### src/rtl/switch_fabric.sv
// rtl/switch_fabric.sv - input-queued packet switch with per-output round-robin arbiters and a slave status port
module switch_fabric #(
    parameter int NPORTS = 4,
    parameter int WIDTH  = 8,
    parameter int DEPTH  = 4,
    parameter int ADDR_W = 3
) (
    input  logic                    clk,
    input  logic                    reset_n,
    input  logic                    chipselect,
    input  logic                    write,
    input  logic                    read,
    input  logic [ADDR_W-1:0]       address,
    input  logic [WIDTH-1:0]        writedata,
    output logic [WIDTH-1:0]        readdata,
    output logic [NPORTS*WIDTH-1:0] out_data,
    output logic [NPORTS-1:0]       out_valid,
    input  logic [NPORTS-1:0]       out_ready
);
    localparam int DW = $clog2(NPORTS);
    localparam int PW = $clog2(DEPTH);
    localparam int CW = PW + 1;
    localparam logic [CW-1:0]    FULL = CW'(DEPTH);
    localparam logic [WIDTH-1:0] SAT  = '1;

    logic [WIDTH-1:0] mem    [NPORTS][DEPTH];
    logic [PW-1:0]    rd_ptr [NPORTS];
    logic [PW-1:0]    wr_ptr [NPORTS];
    logic [CW-1:0]    count  [NPORTS];
    logic [WIDTH-1:0] drop   [NPORTS];
    logic [DW-1:0]    rr_ptr [NPORTS];

    logic              wr_en, rd_en, in_q, in_d;
    logic [DW-1:0]     sel;
    logic [NPORTS-1:0] enq, clr, acc, rej;

    always_comb begin
        wr_en = chipselect && write;
        rd_en = chipselect && read;
        in_q  = int'(address) < NPORTS;
        in_d  = !in_q && (int'(address) < 2 * NPORTS);
        sel   = address[DW-1:0];
        for (int i = 0; i < NPORTS; i++) begin
            enq[i] = wr_en && in_q && (sel == DW'(i));
            clr[i] = wr_en && in_d && (sel == DW'(i));
            // full is judged on the occupancy at this edge; a same-cycle pop does not help
            acc[i] = enq[i] && (count[i] < FULL);
            rej[i] = enq[i] && !(count[i] < FULL);
        end
    end

    logic [WIDTH-1:0]  head [NPORTS];
    logic [DW-1:0]     dest [NPORTS];
    logic [NPORTS-1:0] has;

    always_comb begin
        for (int i = 0; i < NPORTS; i++) begin
            head[i] = mem[i][rd_ptr[i]];
            dest[i] = head[i][WIDTH-1 -: DW];
            has[i]  = count[i] != '0;
        end
    end

    logic [NPORTS-1:0] gnt_vld;
    logic [DW-1:0]     gnt_idx [NPORTS];
    logic [NPORTS-1:0] pop;

    always_comb begin
        logic [DW-1:0] idx;
        logic          stage_free;
        idx        = '0;
        stage_free = 1'b0;
        for (int o = 0; o < NPORTS; o++) begin
            gnt_vld[o] = 1'b0;
            gnt_idx[o] = '0;
            stage_free = !out_valid[o] || out_ready[o];
            // upward search from rr_ptr; DW-bit addition wraps modulo NPORTS
            for (int k = 0; k < NPORTS; k++) begin
                idx = rr_ptr[o] + DW'(k);
                if (stage_free && !gnt_vld[o] && has[idx] && (dest[idx] == DW'(o))) begin
                    gnt_vld[o] = 1'b1;
                    gnt_idx[o] = idx;
                end
            end
        end
    end

    always_comb begin
        pop = '0;
        for (int o = 0; o < NPORTS; o++) begin
            if (gnt_vld[o]) begin
                pop[gnt_idx[o]] = 1'b1;
            end
        end
    end

    always_ff @(posedge clk) begin
        for (int i = 0; i < NPORTS; i++) begin
            if (acc[i]) begin
                mem[i][wr_ptr[i]] <= writedata;
            end
        end
    end

    always_ff @(posedge clk or negedge reset_n) begin
        if (!reset_n) begin
            for (int i = 0; i < NPORTS; i++) begin
                rd_ptr[i] <= '0;
                wr_ptr[i] <= '0;
                count[i]  <= '0;
                drop[i]   <= '0;
            end
        end else begin
            for (int i = 0; i < NPORTS; i++) begin
                if (acc[i]) begin
                    wr_ptr[i] <= wr_ptr[i] + PW'(1);
                end
                if (pop[i]) begin
                    rd_ptr[i] <= rd_ptr[i] + PW'(1);
                end
                if (acc[i] && !pop[i]) begin
                    count[i] <= count[i] + CW'(1);
                end else if (!acc[i] && pop[i]) begin
                    count[i] <= count[i] - CW'(1);
                end
                if (clr[i]) begin
                    drop[i] <= '0;
                end else if (rej[i] && (drop[i] != SAT)) begin
                    drop[i] <= drop[i] + WIDTH'(1);
                end
            end
        end
    end

    always_ff @(posedge clk or negedge reset_n) begin
        if (!reset_n) begin
            out_valid <= '0;
            out_data  <= '0;
            for (int o = 0; o < NPORTS; o++) begin
                rr_ptr[o] <= '0;
            end
        end else begin
            for (int o = 0; o < NPORTS; o++) begin
                if (gnt_vld[o]) begin
                    out_data[o*WIDTH +: WIDTH] <= head[gnt_idx[o]];
                    out_valid[o]               <= 1'b1;
                    rr_ptr[o]                  <= gnt_idx[o] + DW'(1);
                end else if (out_ready[o]) begin
                    out_valid[o] <= 1'b0;
                end
            end
        end
    end

    always_ff @(posedge clk or negedge reset_n) begin
        if (!reset_n) begin
            readdata <= '0;
        end else if (rd_en) begin
            if (in_q) begin
                readdata <= WIDTH'(count[sel]);
            end else if (in_d) begin
                readdata <= drop[sel];
            end else begin
                readdata <= '0;
            end
        end
    end
endmodule

### config.mk
export PLATFORM = asap7
export DESIGN_NAME = switch_fabric
export DESIGN_NICKNAME = d
export VERILOG_FILES = /design/src/rtl/switch_fabric.sv
export SDC_FILE = /design/constraint.sdc
export NUM_CORES = 1
export LEC_CHECK = 0
export ABC_AREA = 1
export BUFFER_PORTS_ARGS = -buffer_cell BUFx2_ASAP7_75t_R
export CAP_MARGIN = 30
export CORE_ASPECT_RATIO = 0.8
export CORE_MARGIN = 1.5
export CORE_UTILIZATION = 44
export CORNER = BC
export CTS_CLUSTER_SIZE = 28
export DETAILED_ROUTE_END_ITERATION = 8
export PLACE_DENSITY = 0.6
export SLEW_MARGIN = 15
export SYNTH_ARGS = -nofsm -noshare
export SYNTH_HDL_FRONTEND = slang
export SYNTH_SLANG_ARGS = --single-unit
### constraint.sdc
# times in ps, capacitances in fF
create_clock -name clk -period 468 [get_ports clk]
set_input_delay 23.4 -clock clk [delete_from_list [all_inputs] [get_ports clk]]
set_output_delay 23.4 -clock clk [all_outputs]
set_load 10 [all_outputs]
==> impl_metrics.py, run 1 <==
metrics = {
    "status": {
        "outcome": "completed",
    },
    "critical_path": {
        "critPathMaxFanout": 9,
        "crit_top_cell": "NAND2x1",
        "cp-end-kind": "flop",
        "slowest_stage": "DFFASRHQNx1",
        "required_ps": 517,
        "critical_path.cell_chain": "BUFx3 -> NAND2x1 -> NAND2x1 -> NAND2x2 -> OAI21x1 -> NAND2x1 -> AOI21x1 -> NAND2x1 -> NAND2x1 -> NOR2x1 -> NOR2x1 -> NAND2x2 -> NOR2x1 -> NOR2x1 -> NAND2x1 -> OR4x1 -> FAx1 -> INVx1 -> AOI21x1 -> XOR2x2",
        "critPathLaunchType": "flop",
        "crit_type": "reg -> reg",
        "cp.arrival_ps": 502,
        "critPathMaxStageDelay_ps": 62,
        "path_delay_family": "simple AND/OR/NAND/NOR gates",
        "crit_buf_inv": 2,
    },
    "floorplan": {
        "num_io_pins": 64,
        "core_area_um2": 507,
        "start_util": 0.449,
        "num_rows": 74,
        "dieArea_um2": 663,
        "dieWidth_um": 28.4,
        "dieHeight_um": 23.3,
    },
    "job": {
        "cap_violations": 0,
    },
    "clocking": {
        "cts_buffer_depth": 3,
        "cts_htree_levels": 1,
        "cts_buffers": 14,
        "cts_tree": "done",
        "insertion_delay_ps": 68,
        "cts_root_buf": "BUFx8",
        "clk_pin_slew_ps": 19,
        "clock_sinks": 240,
    },
    "cells_and_area": {
        "multi_input_area_um2": 131,
        "num_antenna_cells": 0,
        "layout.nets": 1950,
        "fill_cells": 2660,
        "seqCellArea_um2": 79.8,
        "syn2layout_area_growth_pct": 8.02,
        "drive_gt1_frac": 0.156,
    },
    "global_routing": {
        "grt_max_degree": 113,
        "gr-usage-all-layers": 0.0983,
        "gr-total-overflow": 0,
        "grt_pass1_wl_mm": 8.17,
        "first_global_vias": 13800,
    },
    "timing": {
        "setup_viol_count_final": 0,
        "drv_slew": 0,
        "maxSlewHeadroom": 0.634,
        "rsz0062_at_grt": "no",
        "fin_tns_setup_ps": 0,
        "fin_crit_sh": 0.967,
        "worst_pin_slew_ps": 117,
        "period_needed_ps": 453,
        "fmaxAchievable_ghz": 2.21,
        "finalHoldViolCount": 0,
        "skew_ps": 8.16,
        "hold-worst-slack_ps": 1.40,
    },
    "detailed_routing": {
        "first_iter_violations": 393,
        "wl_per_cell_um": 2.58,
        "post-route-drc-count": 0,
        "vias_per_cell": 7.64,
        "drt-total-wl_mm": 5.47,
        "vias": 16200,
        "antenna_left": 0,
        "drt-pass1-iter-count": 4,
    },
    "synth": {
        "yosysWarnings": 1,
        "yosysSeqAreaShare": 0.351,
        "synth.cell_area_um2": 227,
        "syn_area_per_cell_um2": 0.128,
        "synthCells": 1771,
        "synth_comb_area_leader": "simple AND/OR/NAND/NOR gates",
        "synth-simple-area-share": 0.294,
        "synth_cell_types": 45,
        "synth_seq_cells": 240,
        "synth_compound_area_frac": 0.261,
        "synthAdderAreaFrac": 0.00359,
        "synth_xor_area_frac": 0.0187,
    },
    "min_path": {
        "hold_class": "in -> reg",
    },
    "placed_design": {
        "place.gp.congestion": 0.622,
        "dp_hpwl_mm": 4.21,
        "io_buffer_count": 63,
    },
}
[logic make-up after synthesis]
logic type | after synthesis
adder cells (fa/ha/maj) | 4
buffers and inverters | 290
AO/OA/AOI/OAI | 550
AND/OR/NAND/NOR | 660
flip-flops | 240
XOR/XNOR | 26
other | 1
[metal layers]
layer	GRT usage	vias up	wire [um]
M5	0.0130	2	109
M1	-	6032	-
M7	0	-	0
M3	0.173	1011	2360
M2	0.272	9074	2430
M4	0.0254	87	569
M6	0	0	3
[what timing repair did]
action                                  CTS  global route
resized for setup                         0             0
setup buffers                             0             2
hold endpoints to repair                185            23
hold buffers                             22             1
endpoints found under the setup margin    0             1
[layout make-up]
cell class | instances | share of cell area
Tie cell | 112 | 0.0199
Tap cell | 186 | 0.0221
Multi-Input combinational cell | 1240 | 0.534
Timing Repair Buffer | 111 | 0.0358
Clock buffer | 21 | 0.0219
Sequential cell | 240 | 0.325
Clock inverter | 3 | 0.00214
Inverter | 207 | 0.0390
[final timing paths]
path                                     startpoint                  endpoint  slack [ps]  cells past startpoint
min                                    writedata[5]      mem[1][21]$_DFFE_PP_           1                      3
min in group asynchronous                   reset_n   readdata[4]$_DFFE_PN0P_           5                      5
max reg2reg                   rd_ptr[3]$_DFFE_PN0P_     count[11]$_DFFE_PN0P_          15                     20
max in group asynchronous                   reset_n      drop[27]$_DFFE_PN0P_         382                      6
max                           rd_ptr[3]$_DFFE_PN0P_     count[11]$_DFFE_PN0P_          15                     20
min reg2reg                out_data[30]$_DFFE_PN0P_  out_data[30]$_DFFE_PN0P_          38                      1
[worst register-to-register path, stage delays in order, from the launching register on]
cell and delay (ps):
DFFASRHQNx1 62, BUFx3 32, NAND2x1 18, NAND2x1 16, NAND2x2 29, OAI21x1 19
NAND2x1 21, AOI21x1 11, NAND2x1 19, NAND2x1 14, NOR2x1 12, NOR2x1 14
NAND2x2 22, NOR2x1 21, NOR2x1 16, NAND2x1 14, OR4x1 31, FAx1 18
INVx1 11, AOI21x1 11, XOR2x2 25
[state kept, by name, indices dropped and copies added (netlist names)]
register / count
rr_ptr: 8
out_data: 32
out_valid: 4
count: 12
rd_ptr: 8
drop: 32
readdata: 8
mem: 128
wr_ptr: 8
[cell usage in the layout, fill, tap and decap left out, drive strengths merged, types with 27 or more instances in the layout]
cell type	count
OA21	27
AO21	246
OAI21	112
INV	209
DFFHQN	128
AND3	70
NOR2	318
BUF	132
AOI21	83
NAND3	44
TIEHI	112
NAND2	161
DFFASRHQN	112
[metrics by stage]
step	cells	setup WS, ps	area (um2)	util
final	2120	15.3	246	0.485
after detailed placement	2070	28.8	238	0.469
after floorplan	1882	72.7	232	-
after global routing	2120	0.845	246	0.485
after global placement	2070	32.8	238	0.469
after CTS	2116	22.6	245	0.483
[synth_stat cells]
cell         instances  share of area
NOR2x1             272           0.10
OR5x1                1        0.00051
DFFHQNx1           128           0.16
OAI21x1            112          0.057
AOI211x1             1        0.00077
OA21x2              27          0.012
INVx1              190          0.037
NAND2x2              9         0.0058
XNOR2x2              1        0.00071
AO22x1              22          0.013
AOI21x1             83          0.043
AND5x1               3         0.0015
BUFx4f               1        0.00051
AO21x2               1        0.00045
NOR3x1              18          0.013
XOR2x1               5         0.0038
NOR2x2              46          0.029
AND2x2              26          0.010
OR2x2                4         0.0015
AOI221x1            13          0.012
BUFx6f               8         0.0051
BUFx2               69          0.022
AND3x1              70          0.027
OR3x1                1        0.00038
NAND3x2              7         0.0090
INVx2                9         0.0023
OR4x1                4         0.0018
AOI22x1             17          0.011
NOR3x2               1         0.0013
AO221x1             11         0.0071
OA22x2               4         0.0026
DFFASRHQNx1        112           0.19
INVx6                3         0.0015
FAx1                 4         0.0036
INVx3                3        0.00096
BUFx3                5         0.0019
AND4x1               9         0.0040
NAND3x1             37          0.026
OAI22x1             10         0.0064
OA211x2              4         0.0021
NAND2x1            152          0.058
INVx4                2        0.00077
TIEHIx1              1        0.00019
XOR2x2              20          0.014
AO21x1             245          0.094
Power of run 1 is not shown: default switching activity piles up to over one toggle a cycle in this logic, so the estimate is an artifact.
==> run 2: changes to the inputs <==
Settings changed: CORE_UTILIZATION 44 to 45, PLACE_DENSITY 0.6 to 0.61.
Clock period 468 ps to 450 ps, I/O delays scaled along.
==> run 2 against run 1 <==
Net effect: worst setup slack worse by 5.2 ps; critical path depth down 4; sequential cell count unchanged; final cell count up 1.7%; worst hold slack better by 1.5 ps; via count up 1.3%; design area up 1.3%; global-route usage about the same; clock skew up 0.54 ps; wire length down 0.68%; maximum frequency up 2.9%; die area down 2.0%.
==> impl_metrics.py, run 2 (synthesis results as in run 1) <==
metrics = {
    "status": {
        "outcome": "completed",
    },
    "cells_and_area": {
        "largest_reg_flops": 128,
        "layout_commonest_cell": "NOR2x1",
        "syn2layout_area_growth_pct": 9.42,
        "num_antenna_cells": 0,
        "drive_gt1_frac": 0.173,
        "layout.nets": 1986,
        "final_cell_mix": "NOR2x1 (272), AO21x1 (245), INVx1 (190), NAND2x1 (151), DFFHQNx1 (128)",
        "final_core_util": 0.496,
        "seqCellArea_um2": 79.8,
        "multi_input_area_um2": 131,
        "fill_cells": 2654,
        "final_cells": 2157,
    },
    "timing": {
        "worst_pin_slew_ps": 130,
        "drv_slew": 0,
        "finalHoldViolCount": 0,
        "maxSlewHeadroom": 0.594,
        "setup_viol_count_final": 0,
        "fin_crit_sh": 0.978,
        "period_needed_ps": 440,
        "worst_slack_ps": 10.1,
        "fin_tns_setup_ps": 0,
        "rsz0062_at_grt": "yes",
        "fmaxAchievable_ghz": 2.27,
        "skew_ps": 8.71,
    },
    "critical_path": {
        "startpoint": "rd_ptr[7]$_DFFE_PN0P_",
        "timing.rr.start": "rd_ptr[7]$_DFFE_PN0P_",
        "crit_type": "reg -> reg",
        "rr_worst_depth": 16,
        "critPathMaxFanout": 17,
        "critical_path.endpoint": "count[1]$_DFFE_PN0P_",
        "required_ps": 501,
        "cp-end-kind": "flop",
        "cp.arrival_ps": 491,
        "r2r-end": "count[1]$_DFFE_PN0P_",
        "rrSetupSlack_ps": 10,
        "critPathLaunchType": "flop",
    },
    "detailed_routing": {
        "antenna_left": 0,
        "vias_per_cell": 7.61,
        "post-route-drc-count": 0,
        "first_iter_violations": 375,
        "vias": 16400,
        "wl_per_cell_um": 2.52,
        "drt-pass1-iter-count": 4,
        "drt-total-wl_mm": 5.44,
    },
    "placed_design": {
        "post-place-ws_ps": 14.7,
        "io_buffer_count": 63,
        "place.gp.congestion": 0.616,
        "placed_cells": 2085,
        "dp_hpwl_mm": 4.22,
    },
    "floorplan": {
        "dieWidth_um": 28.1,
        "dieArea_um2": 650,
        "core_area_um2": 502,
        "num_io_pins": 64,
        "dieHeight_um": 23.1,
        "num_rows": 74,
        "start_util": 0.453,
    },
    "clocking": {
        "clk_pin_slew_ps": 15,
        "cts_buffers": 15,
        "cts_tree": "done",
        "clock_sinks": 240,
        "cts_root_buf": "BUFx8",
        "insertion_delay_ps": 69,
        "cts_htree_levels": 1,
        "cts_buffer_depth": 3,
    },
    "global_routing": {
        "gr-total-overflow": 0,
        "first_global_vias": 14000,
        "gr-usage-all-layers": 0.0986,
        "grt_max_degree": 81,
        "grt_pass1_wl_mm": 8.15,
    },
    "min_path": {
        "hold_class": "in -> async",
    },
    "job": {
        "cap_violations": 0,
    },
}
==> run 2: cell count changes in the layout (fill, tap and decap cells not counted), sizes merged <==
cell     before  now
BUF         132  165
INV         209  212
CKINVDC       1    2
==> run 2: layer usage <==
layer  share of wire  GRT usage  wire length (um)
M6                 0          0                 0
M4              0.10     0.0228               569
M5             0.015     0.0103                81
M3              0.44      0.178              2380
M2              0.44      0.271              2410
M7                 0          0                 0
==> run 2: timing repair <==
item,in CTS,in global routing
gates resized for setup,0,1
setup endpoints to repair,0,6
setup buffers,0,10
endpoints found under the hold margin,172,6
hold buffers,34,2
==> run 2: critical path, cell delays in order (launching register included) <==
cell,delay [ps]
DFFASRHQNx1,64
INVx6,23
NOR2x1,20
OAI22x1,40
NOR2x1,24
OAI21x1,13
NAND2x1,9
NOR3x1,21
NOR2x2,18
NAND3x2,25
AOI21x1,28
NOR2x2,25
NOR2x2,16
NAND3x2,23
FAx1,36
AO21x1,22
OAI21x1,6
==> run 2: worst min path at each step <==
stage,from,endpoint,cells after the start
after floorplan,reset_n,count[0]$_DFFE_PN0P_,0
after global placement,out_data[14]$_DFFE_PN0P_,out_data[14]$_DFFE_PN0P_,1
after detailed placement,out_data[31]$_DFFE_PN0P_,out_data[31]$_DFFE_PN0P_,1
after CTS,writedata[4],mem[0][28]$_DFFE_PP_,3
after global routing,out_ready[2],out_data[22]$_DFFE_PN0P_,6
final,reset_n,readdata[1]$_DFFE_PN0P_,4
==> run 2: final cells by class <==
type / count / area share
sequential: 240 / 0.321
multi-input combinational: 1240 / 0.528
timing repair buffer: 146 / 0.0469
tie: 112 / 0.0197
clock inverter: 7 / 0.00451
inverter: 207 / 0.0385
tap: 186 / 0.0218
clock buffer: 19 / 0.0202
==> run 2: stage by stage <==
stage	area, um2	hold slack, ps
2_1_floorplan	232	5.60
3_5_place_dp	239	37.3
5_1_grt	249	2.19
3_3_place_gp	239	37.4
4_1_cts	248	0.868
6_report	249	2.87
Power of run 2 is left out for the same reason.
==> run 3: changes to the inputs <==
Settings changed: CORE_ASPECT_RATIO 0.8 to 1.4.
==> run 3 against run 2 <==
Net effect: final cell count about the same; global-route usage increased by 0.27 points; worst setup slack improved by 5.4 ps; non-clock buffer count decreased by 9; wire length increased by 2.1%; worst hold slack improved by 2.0 ps; sequential share of layout area increased by 0.083 points; register-to-register slack improved by 5 ps; first-iteration DRC count decreased by 24%; core utilization decreased by 0.11 points; critical path depth increased by 3; design area decreased by 0.26%.
==> impl_metrics.py, run 3 (synthesis results as in run 1) <==
metrics = {
    "timing": {
        "drv_slew": 0,
        "rsz0062_at_grt": "no",
        "finalHoldViolCount": 0,
        "skew_ps": 7.29,
        "hold-worst-slack_ps": 4.84,
        "worst_slack_ps": 15.5,
        "maxSlewHeadroom": 0.620,
        "worst_pin_slew_ps": 122,
        "fin_tns_setup_ps": 0,
        "setup_viol_count_final": 0,
        "fin_crit_sh": 0.966,
        "fmaxAchievable_ghz": 2.30,
        "period_needed_ps": 434,
    },
    "detailed_routing": {
        "first_iter_violations": 285,
        "drt-pass1-iter-count": 4,
        "wl_per_cell_um": 2.57,
        "antenna_left": 0,
        "post-route-drc-count": 0,
        "vias": 16100,
        "drt-total-wl_mm": 5.55,
        "vias_per_cell": 7.45,
    },
    "floorplan": {
        "dieHeight_um": 29.6,
        "start_util": 0.454,
        "dieWidth_um": 22,
        "dieArea_um2": 651,
        "num_io_pins": 64,
        "num_rows": 98,
        "core_area_um2": 502,
    },
    "placed_design": {
        "place.gp.congestion": 0.701,
        "place_area_um2": 240,
        "dp_hpwl_mm": 4.34,
        "post-place-ws_ps": 17.6,
        "io_buffer_count": 63,
    },
    "critical_path": {
        "critical_path.cell_chain": "BUFx6f -> INVx6 -> NOR2x1 -> NOR2x2 -> NOR2x2 -> OR3x1 -> AOI21x1 -> OAI21x1 -> OAI21x1 -> NOR2x1 -> OAI21x1 -> NOR2x1 -> NOR2x1 -> NAND2x1 -> OR4x1 -> FAx1 -> INVx1 -> AOI21x1 -> XOR2x2",
        "crit_type": "reg -> reg",
        "rr_worst_depth": 19,
        "path_delay_family": "simple AND/OR/NAND/NOR gates",
        "required_ps": 499,
        "slowest_stage": "DFFASRHQNx1",
        "r2r-end": "count[11]$_DFFE_PN0P_",
        "critPathMaxStageDelay_ps": 43,
        "critical_path.endpoint": "count[11]$_DFFE_PN0P_",
        "crit_top_cell": "NOR2x1",
        "timing.rr.start": "rd_ptr[7]$_DFFE_PN0P_",
        "rrSetupSlack_ps": 16,
        "cp_num_cells": 19,
        "cp.arrival_ps": 483,
        "critPathMaxFanout": 18,
        "critPathLaunchType": "flop",
        "crit_buf_inv": 3,
        "startpoint": "rd_ptr[7]$_DFFE_PN0P_",
        "cp-end-kind": "flop",
    },
    "cells_and_area": {
        "num_antenna_cells": 0,
        "final_area_um2": 248,
        "syn2layout_area_growth_pct": 9.13,
        "layout_commonest_cell": "NOR2x1",
        "largest_reg_flops": 128,
        "layout.nets": 1976,
        "final_cell_mix": "NOR2x1 (272), AO21x1 (245), INVx1 (190), NAND2x1 (152), DFFHQNx1 (128)",
        "drive_gt1_frac": 0.167,
        "fill_cells": 2644,
    },
    "clocking": {
        "post_cts_resized": 0,
        "cts_buffers": 14,
        "cts_htree_levels": 1,
        "clk_pin_slew_ps": 14,
        "cts_root_buf": "BUFx8",
        "clock_sinks": 240,
        "cts_buffer_depth": 3,
        "cts_tree": "done",
        "insertion_delay_ps": 66,
    },
    "global_routing": {
        "gr-total-overflow": 0,
        "grt_pass1_wl_mm": 8.29,
        "grt_max_degree": 45,
        "first_global_vias": 14600,
        "gr-usage-all-layers": 0.101,
    },
    "status": {
        "outcome": "completed",
    },
    "job": {
        "cap_violations": 0,
    },
    "min_path": {
        "hold_class": "in -> reg",
    },
}
run 3: what timing repair did:
| action | CTS | global route |
|---|---|---|
| hold buffers | 23 | 0 |
| setup buffers | 0 | 10 |
| endpoints found under the setup margin | 0 | 3 |
| hold endpoints to repair | 180 | 0 |
run 3: layer usage:
| layer | track usage | routed length, um |
|---|---|---|
| M2 | 0.218 | 2030 |
| M3 | 0.225 | 2920 |
| M4 | 0.0166 | 365 |
| M5 | 0.0247 | 185 |
| M6 | 0.000945 | 9 |
| M7 | 0.00595 | 39 |
run 3: area by class of cell:
type                       instances  area [um2]  share of cell area
inverter                         207        9.58              0.0386
tap                              196        5.72              0.0230
multi-input combinational       1240         131               0.529
sequential                       240        79.8               0.321
clock inverter                     6       0.831             0.00335
tie                              112        4.90              0.0197
timing repair buffer             137        11.4              0.0459
clock buffer                      18        4.74              0.0191
run 3: worst min-delay path by stage:
stage,start,endpoint,slack (ps),depth (start not counted)
final,writedata[3],mem[2][19]$_DFFE_PP_,5,3
after global routing,writedata[6],mem[2][6]$_DFFE_PP_,2,3
after CTS,out_ready[2],out_data[22]$_DFFE_PN0P_,1,6
after detailed placement,reset_n,wr_ptr[2]$_DFFE_PN0P_,27,1
after global placement,out_data[30]$_DFFE_PN0P_,out_data[30]$_DFFE_PN0P_,37,1
after floorplan,reset_n,count[0]$_DFFE_PN0P_,6,0
run 3: metrics by stage:
stage | util | instances
3_3_place_gp | 0.478 | 2098
4_1_cts | 0.493 | 2146
2_1_floorplan | - | 1882
6_report | 0.495 | 2156
3_5_place_dp | 0.479 | 2099
5_1_grt | 0.495 | 2156
run 3: tightest hold or removal path: stages:
cell and delay, ps:
BUFx2 10, BUFx2 24, AO21x1 22
Power of run 3 is left out for the same reason.
